$ cat config.mk
export PLATFORM = ihp-sg13g2
export DESIGN_NAME = bus_region_decoder
export DESIGN_NICKNAME = d
export VERILOG_FILES = /design/src/rtl/bus_region_decoder_pkg.sv /design/src/rtl/bus_region_decoder_region_match.sv /design/src/rtl/bus_region_decoder.sv
export SDC_FILE = /design/constraint.sdc
export NUM_CORES = 1
export LEC_CHECK = 0
export ABC_CLOCK_PERIOD_IN_PS = 2300
export BUFFER_PORTS_ARGS = -buffer_cell sg13g2_buf_2
export CORE_AREA = 20 20 83 86
export DETAILED_ROUTE_END_ITERATION = 6
export DIE_AREA = 0 0 103 106
export GPL_TIMING_DRIVEN = 0
export HOLD_SLACK_MARGIN = 0.12
export PLACE_DENSITY = 0.73
export REMOVE_ABC_BUFFERS = 1
export SLEW_MARGIN = 20
export SYNTH_ARGS = -nofsm -noshare
export SYNTH_HDL_FRONTEND = slang
export SYNTH_SLANG_ARGS = --single-unit
export TNS_END_PERCENT = 30
$ cat constraint.sdc
create_clock -name clk -period 2.3 [get_ports clk]
set_clock_uncertainty 0.15 [all_clocks]
set_input_delay 0.23 -clock clk [delete_from_list [all_inputs] [get_ports clk]]
set_output_delay 0.23 -clock clk [all_outputs]
set_load 0.005 [all_outputs]
$ cat src/rtl/bus_region_decoder_pkg.sv
// bus_region_decoder_pkg: shared FSM encodings and default ROM/RAM map constants
package bus_region_decoder_pkg;

    typedef enum logic [1:0] {
        IDLE   = 2'd0,
        ACCESS = 2'd1,
        ERROR  = 2'd2
    } state_t;

    localparam int DEF_ADDR_W = 13;
    localparam int DEF_NREG   = 2;
    localparam int DEF_WAIT_W = 4;

    localparam logic [2*13-1:0] DEF_REG_LO = {13'h1800, 13'h0000};
    localparam logic [2*13-1:0] DEF_REG_HI = {13'h1FFF, 13'h17FF};
    localparam logic [2*4-1:0]  DEF_REG_WS = {4'd0, 4'd2};

endpackage

$ cat src/rtl/bus_region_decoder_region_match.sv
// bus_region_decoder_region_match: combinational region bound compare with lowest-index priority
module bus_region_decoder_region_match #(
    parameter int                         ADDR_W = 13,
    parameter int                         NREG   = 2,
    parameter int                         WAIT_W = 4,
    parameter logic [NREG*ADDR_W-1:0]     REG_LO = '0,
    parameter logic [NREG*ADDR_W-1:0]     REG_HI = '0,
    parameter logic [NREG*WAIT_W-1:0]     REG_WS = '0
) (
    input  logic [ADDR_W-1:0] addr,
    input  logic [NREG-1:0]   region_en,
    output logic              hit,
    output logic [NREG-1:0]   onehot,
    output logic [WAIT_W-1:0] ws
);

    logic [NREG-1:0] hits;

    // Bounds are checked through the borrow bit of a widened subtraction so a zero
    // low bound does not degenerate into an always-true unsigned compare.
    for (genvar g = 0; g < NREG; g++) begin : g_cmp
        logic [ADDR_W:0] d_lo;
        logic [ADDR_W:0] d_hi;
        assign d_lo    = {1'b0, addr} - {1'b0, REG_LO[g*ADDR_W +: ADDR_W]};
        assign d_hi    = {1'b0, REG_HI[g*ADDR_W +: ADDR_W]} - {1'b0, addr};
        assign hits[g] = region_en[g] & ~d_lo[ADDR_W] & ~d_hi[ADDR_W];
    end

    assign hit = |hits;

    // Priority encode: scan from the top so the lowest matching index overwrites last
    always_comb begin
        onehot = '0;
        ws     = '0;
        for (int i = NREG - 1; i >= 0; i--) begin
            if (hits[i]) begin
                onehot = NREG'(1) << i;
                ws     = REG_WS[i*WAIT_W +: WAIT_W];
            end
        end
    end

endmodule

$ cat src/rtl/bus_region_decoder.sv
// bus_region_decoder: registered address decoder and wait-state bus sequencer
module bus_region_decoder
    import bus_region_decoder_pkg::*;
#(
    parameter int                     ADDR_W = DEF_ADDR_W,
    parameter int                     NREG   = DEF_NREG,
    parameter int                     WAIT_W = DEF_WAIT_W,
    parameter logic [NREG*ADDR_W-1:0] REG_LO = DEF_REG_LO,
    parameter logic [NREG*ADDR_W-1:0] REG_HI = DEF_REG_HI,
    parameter logic [NREG*WAIT_W-1:0] REG_WS = DEF_REG_WS
) (
    input  logic              clk,
    input  logic              rst_n,
    input  logic              req,
    input  logic [ADDR_W-1:0] addr,
    input  logic              we,
    input  logic [NREG-1:0]   region_en,
    output logic [NREG-1:0]   sel,
    output logic [ADDR_W-1:0] sel_addr,
    output logic              sel_we,
    output logic              ack,
    output logic              err,
    output logic              busy
);

    state_t              state, state_nx;
    logic [WAIT_W-1:0]   cnt;
    logic                hit;
    logic [NREG-1:0]     onehot;
    logic [WAIT_W-1:0]   ws;
    logic                start;
    logic                waiting;

    bus_region_decoder_region_match #(
        .ADDR_W (ADDR_W),
        .NREG   (NREG),
        .WAIT_W (WAIT_W),
        .REG_LO (REG_LO),
        .REG_HI (REG_HI),
        .REG_WS (REG_WS)
    ) u_match (
        .addr      (addr),
        .region_en (region_en),
        .hit       (hit),
        .onehot    (onehot),
        .ws        (ws)
    );

    assign start   = (state == IDLE) && req;
    assign waiting = (state == ACCESS) && (cnt != '0);

    // State, wait counter and the captured transfer registers
    always_ff @(posedge clk or negedge rst_n) begin
        if (!rst_n) begin
            state    <= IDLE;
            cnt      <= '0;
            sel      <= '0;
            sel_addr <= '0;
            sel_we   <= 1'b0;
            err      <= 1'b0;
        end else begin
            state <= state_nx;
            err   <= start && !hit;
            sel   <= (start && hit) ? onehot : waiting ? sel : '0;
            cnt   <= start ? ws : waiting ? cnt - WAIT_W'(1) : cnt;
            if (start) begin
                sel_addr <= addr;
                sel_we   <= we;
            end
        end
    end

    // Next state plus the combinational ack and busy outputs
    always_comb begin
        state_nx = state;
        ack      = 1'b0;
        busy     = state != IDLE;
        case (state)
            IDLE:    state_nx = req ? (hit ? ACCESS : ERROR) : IDLE;
            ACCESS: begin
                ack      = cnt == '0;
                state_nx = (cnt == '0) ? IDLE : ACCESS;
            end
            ERROR:   state_nx = IDLE;
            default: state_nx = IDLE;
        endcase
    end

endmodule

# Yosys cells after proc, flatten, opt, wreduce, memory -nomap -nowiden
# Cells that the tools add are included.
[op_classes]
add_sub_neg = 4
eq_ne = 2
mux = 12
bitwise_logic = 6
n_reduce_logical = 11
[op_table]
columns = ["operator", "n"]
rows = [
  ["13-bit by 13-bit subtractor with 14-bit output (first input constant)", 2],
  ["2-bit 2-to-1 mux", 7],
  ["13-bit by 13-bit subtractor with 14-bit output (second input constant)", 1],
  ["4-bit 2-to-1 mux", 2],
  ["1-bit logical AND", 4],
  ["4-bit logical NOT", 1],
  ["2-bit case mux with 2 select lines", 1],
  ["2-bit nonzero test", 2],
  ["4-bit nonzero test", 1],
  ["4-bit by 1-bit subtractor with 4-bit output (second input constant)", 1],
  ["1-bit bitwise AND", 3],
  ["1-bit inverter", 3],
  ["2-bit by 1-bit equality test with 1-bit output (second input constant)", 1],
  ["2-bit logical NOT", 1],
  ["1-bit 2-to-1 mux", 2],
  ["2-bit by 1-bit != test with 1-bit output (second input constant)", 1],
  ["2-bit OR reduction", 1],
  ["1-bit logical NOT", 1],
]
[word_totals]
register_bits = 23
wordCells = 41

# Logic depth before layout (Yosys ltp)
# Gate-level depths: netlist of the first run.
[logic_depth]
ltp_word = 8
mapped_depth = 6

# Hierarchy
# A second synthesis of the first run with hierarchy kept.
[hier_totals]
cells_unflattened = 83
hier_area_um2 = 1839.8
[by_module_without_submodules]
columns = ["mod", "n_inst", "cells_each", "area_per_inst_um2", "seq_area_each_um2"]
rows = [
  ["bus_region_decoder", 1, 74, 1761.7, 1077.8],
  ["bus_region_decoder_region_match", 1, 9, 78.0, 0.0],
]

# Worst setup path after synthesis of the first run
# No wires, ideal clock.
[synth_path]
path_type = "register to register"
start = "register, netlist name err"
end = "register sel_addr[0]"
setup_ps = 122
t_arrival_ps = 661
slack_ps = 1368
stages_incl_launch_ff = 6
n_path_buf = 2
period_less_slack_ps = 932
cell_sequence = "dfrbpq_1 -> nor2_2 -> and2_2 -> buf_8 -> buf_16 -> mux2_1"
[synth_rtl]
columns = ["item", "line_no", "rtl"]
rows = [
  ["to (signal assigned)", "bus_region_decoder.sv:67", "sel_addr <= addr;"],
  ["to (decl)", "bus_region_decoder.sv:19", "output logic [ADDR_W-1:0] sel_addr,"],
]

# Worst setup path after layout of the first run
[layout_path]
start = "input port addr[11]"
end = "register sel[1]"
[layout_via]
elab_chain_len = 7
word_cells_on_any_way = 15
[layout_rtl]
columns = ["item", "line_no", "rtl"]
rows = [
  ["from (decl)", "bus_region_decoder.sv:15", "input logic [ADDR_W-1:0] addr,"],
  ["13-bit by 13-bit subtractor with 14-bit output", "bus_region_decoder_region_match.sv:24", "assign d_lo = {1'b0, addr} - {1'b0, REG_LO[g*ADDR_W +: ADDR_W]};"],
  ["1-bit inverter", "bus_region_decoder_region_match.sv:26", "assign hits[g] = region_en[g] & ~d_lo[ADDR_W] & ~d_hi[ADDR_W];"],
  ["1-bit bitwise AND (2 in a row)", "bus_region_decoder_region_match.sv:26", ""],
  ["2-bit 2-to-1 mux or 2-bit OR reduction (tied branches)", "bus_region_decoder_region_match.sv:36, bus_region_decoder_region_match.sv:29", ""],
  ["2-bit 2-to-1 mux or 1-bit logical AND (tied branches)", "bus_region_decoder_region_match.sv:36, bus_region_decoder.sv:64", ""],
  ["2-bit 2-to-1 mux or 2-bit by 1-bit != test with 1-bit output (tied branches)", "--", ""],
  ["to (signal assigned)", "bus_region_decoder.sv:64", "sel <= (start && hit) ? onehot : waiting ? sel : '0;"],
  ["to (decl)", "bus_region_decoder.sv:18", "output logic [NREG-1:0] sel,"],
]
# Several ways; a longest one is shown, not always the timed one.
# A chain may end at the register's enable or synchronous reset.

==> summary.txt, run 1 <==
Run status
  • Status: complete, no violations

Clock network
  • CTS HTree Levels: 2
  • Clock Tree Buf Depth: 2
  • CTS root buf: buf_2
  • CTS Sinks: 22
  • Total CTS buffers: 5
  • Post-CTS setup buffer count: 0
  • Later-pin clock latency in the skew report: 190 ps
  • Clock slew at reported path FFs: 60 ps
  • CTS tree: built

Pwr
  • Leak Pwr: 105 nW
  • Maximum VDD drop: 3.65 mV
  • PwrDens: approximately 450 nW/um^2

Timing
  • Worst-Margin Slew: 224 ps
  • Headroom to the max-slew limit: 91.1%
  • Setup violators final: 0
  • Final Max Tran Viols: 0
  • Max-fanout violation count: 0
  • Final period util: 60.9%
  • Final setup TNS: 0 ps
  • Max frequency: 714 MHz
  • Final Hold Vio Count: 0
  • Worst hold slack: roughly 170 ps
  • RSZ-0062 raised after global routing: false
  • Fin crit period: ~1400 ps

Floorplanning
  • Die X: roughly 100 um
  • Num ports: 38
  • Core ar.: 3770 sq um
  • Chip Height: 106 um
  • Well Taps: 0
  • Starting Density: between 40 and 50%
  • Row Count: 16
  • Die area: 10900 sq um

GRT
  • Maximum number of pins on one net before global-route repair: 9
  • Initial antenna violation count: 0
  • Vias in the first global route: ~810
  • GRT Total Usage: 4.82%
  • First-pass GRT wire length: 5.49 mm
  • Grt ovf: 0

Route
  • Vias: 718
  • Final WL: 3.53 mm
  • Drt via density: about 5.3
  • Router iterations before antenna repair: 4
  • Drt wl/cell: about 26 um
  • Post-DRT Antenna Nets: 0
  • Initial drt markers: 48
  • Remaining DRCs: 0

Critical path
  • Worst setup SP type: input pin
  • CP bufs+invs: 3
  • Worst r2r src: state[0]
  • Crit path max fanout: 3
  • Arrival @ worst endpoint: 1310 ps
  • Crit path cell chain: dlygate4sd3_1, buf_2, nand3_1, dlygate4sd3_1, o21ai_1
  • CP Capture Type: flop
  • R2r worst-path depth: 5
  • Setup CP Type: in2reg
  • WP data required: around 2200 ps
  • Reg-to-reg endpoint: sel_addr[5]
  • R2r setup slk: approximately 1100 ps
  • Worst path top cell family by delay: buffers and inverters
  • Slowest-stage cell, CP: dlygate4sd3_1
  • CP Depth: 5
  • Max stage delay on crit path: 430 ps
  • CP dominant cell by count: dlygate4sd3_1
  • Worst Setup SP: addr[11]

Logic synthesis
  • Synth top area share: 63.1%
  • Mapped cell area: 1710 sq um
  • Yosys cell types: 21
  • Sequential share of the synthesized area: roughly 63%
  • Synth Register Bits: 22
  • Post-Syn Area per Cell: 24.4 sq um
  • Yosys warning total: 1
  • Post-synth top area cell: dfrbpq_1
  • Ranking of synthesized cells by area: dfrbpq_1 (63%), mux2_2 (9.3%), mux2_1 (6.4%)
  • Mapped Cells: 70

Final layout
  • Multi-input logic area: ~540 sq um
  • Final-layout fill cell count: just under 200
  • Seq. cell area: between 1000 and 1500 sq um
  • Final nets: 154
  • Area Overhead vs Synth: 37.7%
  • Design area: 2350 sq um
  • Post-Route Utilization: 62.4%
  • Share of cells above drive strength 1: 39.3%
  • Antenna cells: 0

Hold path
  • Min-delay worst type: in2reg
  • Min-delay src: region_en[0]
  • Hold depth: 5
  • Worst Hold Endpoint: sel[0]

Flow run
  • MaxCap Viol Count: 0

Placed design
  • Dpl cell area: 2020 sq um
  • PortBufs: 37
  • Routability cong.: 0.500
  • Post-DP HPWL: roughly 2.5 mm
-- stage by stage --
step | setup WS [ps] | cells | power (W)
after CTS | 904 | 135 | 0.00107
after detailed placement | 1060 | 111 | 0.000931
final | 900 | 135 | 0.00106
after floorplan | 1340 | 68 | 0.000810
after global routing | 880 | 135 | 0.00111
after global placement | 1250 | 105 | 0.000919
-- repair_timing --
item | in CTS | in global routing
gates resized for setup | 0 | 0
hold buffers | 17 | 0
endpoints found under the hold margin | 16 | 0
-- synth_stat cells --
library cell  instances
a22oi_1               1
nor2_2                1
inv_1                 4
nor3_1                2
a21o_1                2
buf_8                 1
a21oi_1               4
or3_1                 1
nand2_1               3
and2_2                1
buf_16                1
mux2_2                8
nand2b_2              1
xnor2_1               1
dfrbpq_1             22
or4_1                 1
nor2_1                5
mux2_1                6
nand3_1               1
o21ai_1               2
nand2b_1              2
-- power by group --
group / switching [W] / internal, W
sequential: 0.0000370 / 0.000653
combinational: 0.0000923 / 0.000156
clock: 0.0000772 / 0.0000461
total: 0.000206 / 0.000855
-- layout make-up --
| type | instances | area share, % |
|---|---|---|
| multi-input combinational | 42 | 23.0 |
| clock buffer | 5 | 1.93 |
| clock inverter | 2 | 0.463 |
| inverter | 4 | 0.925 |
| sequential | 22 | 45.8 |
| timing repair buffer | 60 | 27.9 |
-- worst min-delay path, cell delays in order --
cell and delay [ps]:
buf_2 60, inv_1 30, a21oi_1 50, a22oi_1 70, inv_1 30
-- state kept, by name (all words and copies together), names as in the netlist --
signal / count
sel_addr: 13
cnt: 4
sel: 2
err: 1
sel_we: 1
state: 1
-- logic make-up (layout without fill, tap and decap cells) --
logic type	Yosys count	in the layout	share of synthesized area [%]
AND/OR/NAND/NOR	18	18	9.77
AO/OA/AOI/OAI	9	9	5.31
flip-flops	22	22	63.1
buffers and inverters	6	71	5.31
multiplexers	14	14	15.7
XOR/XNOR	1	1	0.849
-- cell usage in the layout, fill, tap and decap left out --
cell and instances:
a22oi_1 1, and2_2 1, nand2_1 3, a21oi_1 4, a21o_1 2, nand3_1 1
nor2_2 1, buf_1 6, dfrbpq_1 22, or3_1 1, xnor2_1 1, nor3_1 2
mux2_2 8, buf_2 42, or4_1 1, dlygate4sd3_1 17, o21ai_1 2, nand2b_2 1
inv_1 6, nor2_1 5, mux2_1 6, nand2b_1 2
-- layer usage --
layer / wire, um / GRT usage (%) / vias to the layer above
Metal3: 1170 / 5.89 / 6
Metal1: - / - / 390
Metal5: 0 / 0 / -
Metal2: 2320 / 14.8 / 322
Metal4: 36 / 0 / 0
-- worst max-delay path by stage --
stage                             end  slack, ps
after CTS                 sel_addr[5]        900
after detailed placement  sel_addr[6]       1060
after global routing      sel_addr[2]        880
final                          sel[1]        900
after floorplan           sel_addr[2]       1340
after global placement    sel_addr[8]       1250
(Power assumes the default switching activity.)
==> run 2: changes to the inputs <==
- ABC_CLOCK_PERIOD_IN_PS: 2300 -> 1400
- clock period: 2.3 -> 1.4 ns (I/O delays scaled with it)
==> run 2 against run 1 <==
Against the previous run: sequential share of layout area down 0.32 points; routed wire length down 2.5%; critical path depth up 1; worst setup slack worse by 850 ps; power up 64%; hold slack worse by 13 ps; global-route usage down 0.067 points; non-clock buffer count up 1; cell count up 0.74%; critical path type unchanged.
==> summary.txt, run 2 (synthesized netlist as in run 1, its figures left out) <==
Clock network
  • CTS root buf: buf_2
  • Clock slew at reported path FFs: 60 ps (about the same)
  • Post-CTS sizing: 0 (unchanged)
  • Later-pin clock latency in the skew report: 190 ps (about the same)
  • Total CTS buffers: 5 (unchanged)
  • CTS tree: built
  • CTS HTree Levels: 2 (unchanged)
  • Post-CTS setup buffer count: 0 (unchanged)
  • Clock Tree Buf Depth: 2 (unchanged)
  • CTS Sinks: 22 (unchanged)

Timing
  • Setup violators final: 0 (unchanged)
  • Final Hold Vio Count: 0 (unchanged)
  • Final Max Tran Viols: 0 (unchanged)
  • Worst-Margin Slew: 224 ps (-0.0870 ps)
  • RSZ-0062 raised after global routing: false
  • Max frequency: about 740 MHz
  • Final setup TNS: 0 ps (unchanged)
  • Headroom to the max-slew limit: 91.1% (about the same)
  • Fin crit period: 1350 ps
  • Max-fanout violation count: 0 (unchanged)
  • Final period util: between 90 and 100%

Route
  • Drt wl/cell: 25.3 um (-3.2%)
  • Drt via density: 5.22 (-1.8%)
  • Initial drt markers: 39 (-19%)
  • Final WL: 3.44 mm (-2.5%)
  • Post-DRT Antenna Nets: 0 (unchanged)
  • Router iterations before antenna repair: 3 (-1)
  • Remaining DRCs: 0 (unchanged)
  • Vias: 710 (-1.1%)

Critical path
  • CP Depth: 6 (+1)
  • Slowest-stage cell, CP: dlygate4sd3_1
  • CP bufs+invs: 3 (unchanged)
  • End point of the critical path: state[0]
  • CP dominant cell by count: dlygate4sd3_1
  • Worst setup SP type: input pin
  • Crit path max fanout: 3 (unchanged)
  • Worst path top cell family by delay: buffers and inverters
  • Crit path cell chain: dlygate4sd3_1, buf_2, nand3_1, dlygate4sd3_1, nand2b_1, a21o_1
  • WP data required: 1320 ps (-890 ps)
  • Setup CP Type: in2reg
  • CP Capture Type: flop
  • Arrival @ worst endpoint: 1280 ps (-30 ps)
  • Max stage delay on crit path: 420 ps (about the same)
  • R2r setup slk: 180 ps (-890 ps)
  • Reg-to-reg endpoint: sel_addr[8]
  • Worst r2r src: state[0]
  • Worst Setup SP: addr[11]
  • R2r worst-path depth: 5 (unchanged)

Final layout
  • Antenna cells: 0 (unchanged)
  • Max reg flops: 13 (unchanged)
  • Final-layout fill cell count: 193 (-2.0%)
  • Largest Register: sel_addr
  • Commonest non-fill, non-tap cell in the layout: buf_2
  • Final nets: 155 (+0.65%)
  • Share of cells above drive strength 1: 39.0% (-0.29 points)
  • Design area: 2370 sq um (+0.69%)
  • Biggest regs: sel_addr: 13 flops, cnt: 4 flops, sel: 2 flops
  • Area Overhead vs Synth: 38.6%
  • Post-Route Utilization: 62.8% (+0.43 points)
  • Commonest cells after routing, fill and taps aside: buf_2 (42), dfrbpq_1 (22), dlygate4sd3_1 (18), mux2_2 (8)

Floorplanning
  • Core ar.: 3770 sq um (unchanged)
  • Starting Density: 45.3% (unchanged)
  • Row Count: 16 (unchanged)
  • Chip Height: 106 um (unchanged)
  • Num ports: 38 (unchanged)
  • Die area: 10900 sq um (unchanged)
  • Die X: 103 um (unchanged)
  • Well Taps: 0 (unchanged)

Pwr
  • Combinational power share: 23.3% (about the same)
  • PwrDens: 734 nW/um^2 (+63%)
  • Internal: 0.00141 W (+64%)
  • Clock power frac: 11.6% (about the same)
  • Sw Share: 19.2% (-0.27 points)
  • Maximum VDD drop: 5.99 mV (+64%)
  • Sequential share of power: 65.1% (about the same)
  • NetSw: 0.000334 W (+62%)
  • Leak Pwr: 105 nW (about the same)

Hold path
  • Hold depth: 2 (-3)
  • Min-delay worst type: reg2reg

GRT
  • Maximum number of pins on one net before global-route repair: 9 (unchanged)
  • Grt ovf: 0 (unchanged)
  • First-pass GRT wire length: 5.42 mm (-1.2%)
  • Vias in the first global route: 813 (+0.25%)
  • GRT Total Usage: 4.75% (-0.067 points)
  • Initial antenna violation count: 0 (unchanged)

Placed design
  • PortBufs: 37 (unchanged)
  • Routability cong.: 0.500 (unchanged)
  • Dpl cell area: 2020 sq um (unchanged)
  • Post-DP HPWL: 2.53 mm (unchanged)

Run status
  • Status: complete, no violations

Flow run
  • MaxCap Viol Count: 0 (unchanged)
==> run 2: what timing repair did <==
item	4_1_cts	5_1_grt
hold buffers	18	0
endpoints found under the setup margin	0	0
hold endpoints to repair	18	0
==> run 2: through the flow <==
stage / total power, W / hold WS (ps) / setup WS, ps / cells
after global routing: 0.00183 / 188 / 35.2 / 136
after floorplan: 0.00133 / 87.0 / 443 / 68
final: 0.00174 / 155 / 48.2 / 136
after detailed placement: 0.00153 / 137 / 169 / 111
after CTS: 0.00176 / 155 / 94.1 / 136
after global placement: 0.00151 / 127 / 374 / 105
==> run 2: worst min-delay path by stage <==
stage                 from           to
finish              sel[1]       sel[1]
global route         rst_n  sel_addr[8]
CTS                 sel[1]       sel[1]
detailed placement  sel[1]       sel[1]
global placement    sel[1]       sel[1]
floorplan            rst_n       cnt[0]
==> run 2: layout make-up <==
class                   count  area, sq um  share of cell area (%)
clock inverters             2         10.9                   0.459
clock buffers               5         45.4                    1.91
flip-flops and latches     22         1080                    45.5
repair buffers             61          673                    28.4
multi-input cells          42          541                    22.8
inverters                   4         21.8                   0.919
==> run 2: worst min-delay path: stages (launching register included) <==
cell and delay (ps):
dfrbpq_1 190, nand2_1 40, o21ai_1 40
==> run 2: power by group through the flow <==
stage	clock [W]	combinational [W]	sequential [W]
detailed placement	0	0.000382	0.00115
global route	0.000231	0.000448	0.00115
global placement	0	0.000368	0.00114
finish	0.000201	0.000406	0.00113
floorplan	0	0.000187	0.00114
CTS	0.000210	0.000415	0.00113
==> run 2: layer usage <==
layer / GRT usage (%) / wire length (um) / vias to the layer above / part of all wire [%]
Metal5: 0 / 0 / - / 0
Metal2: 14.4 / 2270 / 318 / 66
Metal4: 0 / 13 / 0 / 0.38
Metal3: 5.89 / 1160 / 2 / 34
Metal1: - / - / 390 / -
==> run 3: changes to the inputs <==
- PLACE_DENSITY: 0.73 -> 0.76
- SYNTH_HIERARCHICAL: default -> 1
==> run 3 against run 2 <==
Against the previous run: critical path type unchanged; critical path depth unchanged; largest cell class unchanged; clock-buffer cell count unchanged; first-iteration DRC count decreased by 36%; routed wire length increased by 9.7%; register-to-register slack got worse by 80 ps; via count increased by 9.4%; clock power increased by 4%; critical endpoint is now err; sequential power increased by 19%.
==> summary.txt, run 3 <==
Route
  • Post-DRT Antenna Nets: 0 (unchanged)
  • Initial drt markers: 25 (-36%)
  • Router iterations before antenna repair: 4 (+1)
  • Drt wl/cell: 25.7 um (+1.5%)
  • Drt via density: 5.29 (+1.2%)
  • Final WL: 3.77 mm (+9.7%)
  • Remaining DRCs: 0 (unchanged)
  • Vias: 777 (+9.4%)

Placed design
  • Post-DP HPWL: 2.85 mm (+12%)
  • Routability cong.: 0.549 (+9.9%)
  • PortBufs: 37 (unchanged)
  • Dpl cell area: 2130 sq um (+5.4%)

Final layout
  • Design area: 2500 sq um (+5.4%)
  • Largest Register: sel_addr
  • Max reg flops: 13 (unchanged)
  • Share of cells above drive strength 1: 38.1% (-0.88 points)
  • Commonest non-fill, non-tap cell in the layout: buf_2
  • Area Overhead vs Synth: 35.8%
  • Antenna cells: 0 (unchanged)
  • Post-Route Utilization: 66.2% (+3.4 points)
  • Biggest regs: sel_addr: 13 flops, cnt: 4 flops, sel: 2 flops
  • Commonest cells after routing, fill and taps aside: buf_2 (44), dfrbpq_1 (22), dlygate4sd3_1 (19), mux2_1 (10)
  • Final nets: 166 (+7.1%)

Critical path
  • Crit path max fanout: 4 (+1)
  • Max stage delay on crit path: 370 ps (-50 ps)
  • Arrival @ worst endpoint: 1250 ps (-30 ps)
  • CP Capture Type: flop
  • Setup CP Type: in2reg
  • Slowest-stage cell, CP: dlygate4sd3_1
  • Worst setup SP type: input pin
  • CP dominant cell by count: dlygate4sd3_1
  • Crit path cell chain: dlygate4sd3_1, buf_2, and3_1, a21o_1, nor2_1, dlygate4sd3_1
  • WP data required: 1340 ps (+20 ps)

Logic synthesis
  • Post-synthesis mux area share: 18.5% (+2.8 points)
  • Simple-gate area share of the yosys netlist: 10.7% (+0.98 points)
  • Sequential share of the synthesized area: 58.6% (-4.5 points)
  • Yosys warning total: 4 (+3)
  • Yosys cell types: 23 (+9.5%)
  • Combinational family with the most area after synthesis: multiplexers
  • Most used flip-flop cell after synthesis: dfrbpq_1
  • Post-synth top cells: dfrbpq_1 (22), mux2_1 (10), mux2_2 (8), o21ai_1 (8), nor2_1 (5)
  • Mapped Cells: 83 (+19%)
  • Post-Syn Area per Cell: 22.2 sq um (-9.2%)
  • Synth Register Bits: 22 (unchanged)
  • Mapped cell area: 1840 sq um (+7.6%)
  • Post-synth top area cell: dfrbpq_1
  • Compound-Gate Fraction of Synth Area: 5.22% (-0.081 points)
  • Most frequent cell after synthesis: dfrbpq_1
  • Synth top area share: 58.6% (-4.5 points)
  • XOR/XNOR Fraction of Synth Area: 0% (-0.85 points)
  • Ranking of synthesized cells by area: dfrbpq_1 (59%), mux2_1 (9.9%), mux2_2 (8.7%)

Timing
  • Final Max Tran Viols: 0 (unchanged)
  • Fin crit period: 1310 ps (-37.4 ps)
  • Setup violators final: 0 (unchanged)
  • Max frequency: 761 MHz (+2.8%)
  • Final Hold Vio Count: 0 (unchanged)
  • Worst-Margin Slew: 237 ps (+13.3 ps)
  • Max-fanout violation count: 0 (unchanged)
  • Headroom to the max-slew limit: 90.5% (-0.53 points)
  • Final period util: 93.9% (-2.7 points)
  • RSZ-0062 raised after global routing: false

Clock network
  • CTS Sinks: 22 (unchanged)
  • Clock slew at reported path FFs: 60 ps (about the same)
  • Clock Tree Buf Depth: 2 (unchanged)
  • Total CTS buffers: 5 (unchanged)
  • CTS root buf: buf_2
  • Later-pin clock latency in the skew report: 200 ps (about the same)
  • CTS tree: built
  • CTS HTree Levels: 2 (unchanged)
  • Post-CTS setup buffer count: 0 (unchanged)

Floorplanning
  • Starting Density: 48.8% (+3.5 points)
  • Chip Height: 106 um (unchanged)
  • Row Count: 16 (unchanged)
  • Well Taps: 0 (unchanged)
  • Die area: 10900 sq um (unchanged)
  • Die X: 103 um (unchanged)
  • Core ar.: 3770 sq um (unchanged)
  • Num ports: 38 (unchanged)

GRT
  • Grt ovf: 0 (unchanged)
  • Maximum number of pins on one net before global-route repair: 9 (unchanged)
  • GRT Total Usage: 5.07% (+0.32 points)
  • Initial antenna violation count: 0 (unchanged)
  • First-pass GRT wire length: 5.67 mm (+4.5%)
  • Vias in the first global route: 864 (+6.3%)

Flow run
  • MaxCap Viol Count: 0 (unchanged)

Pwr
  • Maximum VDD drop: 27.8 mV (+360%)
  • Leak Pwr: 103 nW (-2.4%)
  • PwrDens: 889 nW/um^2 (+21%)

Run status
  • Status: complete, no violations

Hold path
  • Min-delay worst type: reg2reg
run 3: changes by cell type in the layout (fill, tap and decap cells not counted), sizes merged, moves of 2 or more:
cell / change
o21ai: +6
nor2b: +5
a21oi: -4
mux2: +4
tielo: +3
nand2b: -2
run 3: worst max-delay path, delay by kind of cell:
family	cells	cell delay [ps]
AO/OA/AOI/OAI	1	140
buffers and inverters	3	820
AND/OR/NAND/NOR	2	150
run 3: logic make-up after synthesis:
kind of cell,count (synthesis)
AOI/OAI and AO/OA,10
buffers and inverters,10
DFF,22
muxes,18
other,1
and+or+nand+nor,22
run 3: worst paths after layout:
path	start	endpoint	slack, ps	cells after the start
max	addr[11]	err	90	6
min reg2reg	sel[1]	sel[1]	160	2
min in group asynchronous	rst_n	state[0]	190	2
max in group asynchronous	rst_n	cnt[1]	600	3
min	sel[1]	sel[1]	160	2
max reg2reg	err	sel_addr[7]	100	5
run 3: area by class of cell:
class,instances,area [sq um]
Fill cell,169,1280
Multi-Input combinational cell,50,635
Clock inverter,2,10.9
Timing Repair Buffer,61,686
Inverter,4,21.8
Tie cell,3,21.8
Clock buffer,5,45.4
Sequential cell,22,1080
run 3: routing by layer:
metal | vias to the layer above | routed length (um) | global-route usage [%]
Metal1 | 418 | - | -
Metal3 | 8 | 1640 | 7.60
Metal2 | 351 | 2100 | 13.6
Metal5 | - | 0 | 0
Metal4 | 0 | 38 | 0
run 3: what timing repair did:
action / CTS / global route
setup endpoints to repair: 7 / 7
hold buffers: 19 / 0
cloned: 0 / 0
hold endpoints to repair: 20 / 0
resized for setup: 1 / 1
run 3: stage by stage:
stage               TNS, ps  cells  setup slack, ps  total power, W  hold WS (ps)
detailed placement     -302    121            -58.4         0.00199           141
floorplan                 0     79              393         0.00169          87.0
global placement          0    116              310         0.00194           139
global route              0    147             42.3         0.00233           178
CTS                       0    147             15.8         0.00223           161
finish                    0    147             85.6         0.00222           159
run 3: power by group:
part / switching [W] / total (W) / internal [W]
combinational: 0.000252 / 0.000675 / 0.000423
clock: 0.000134 / 0.000210 / 0.0000757
sequential: 0.000115 / 0.00134 / 0.00122
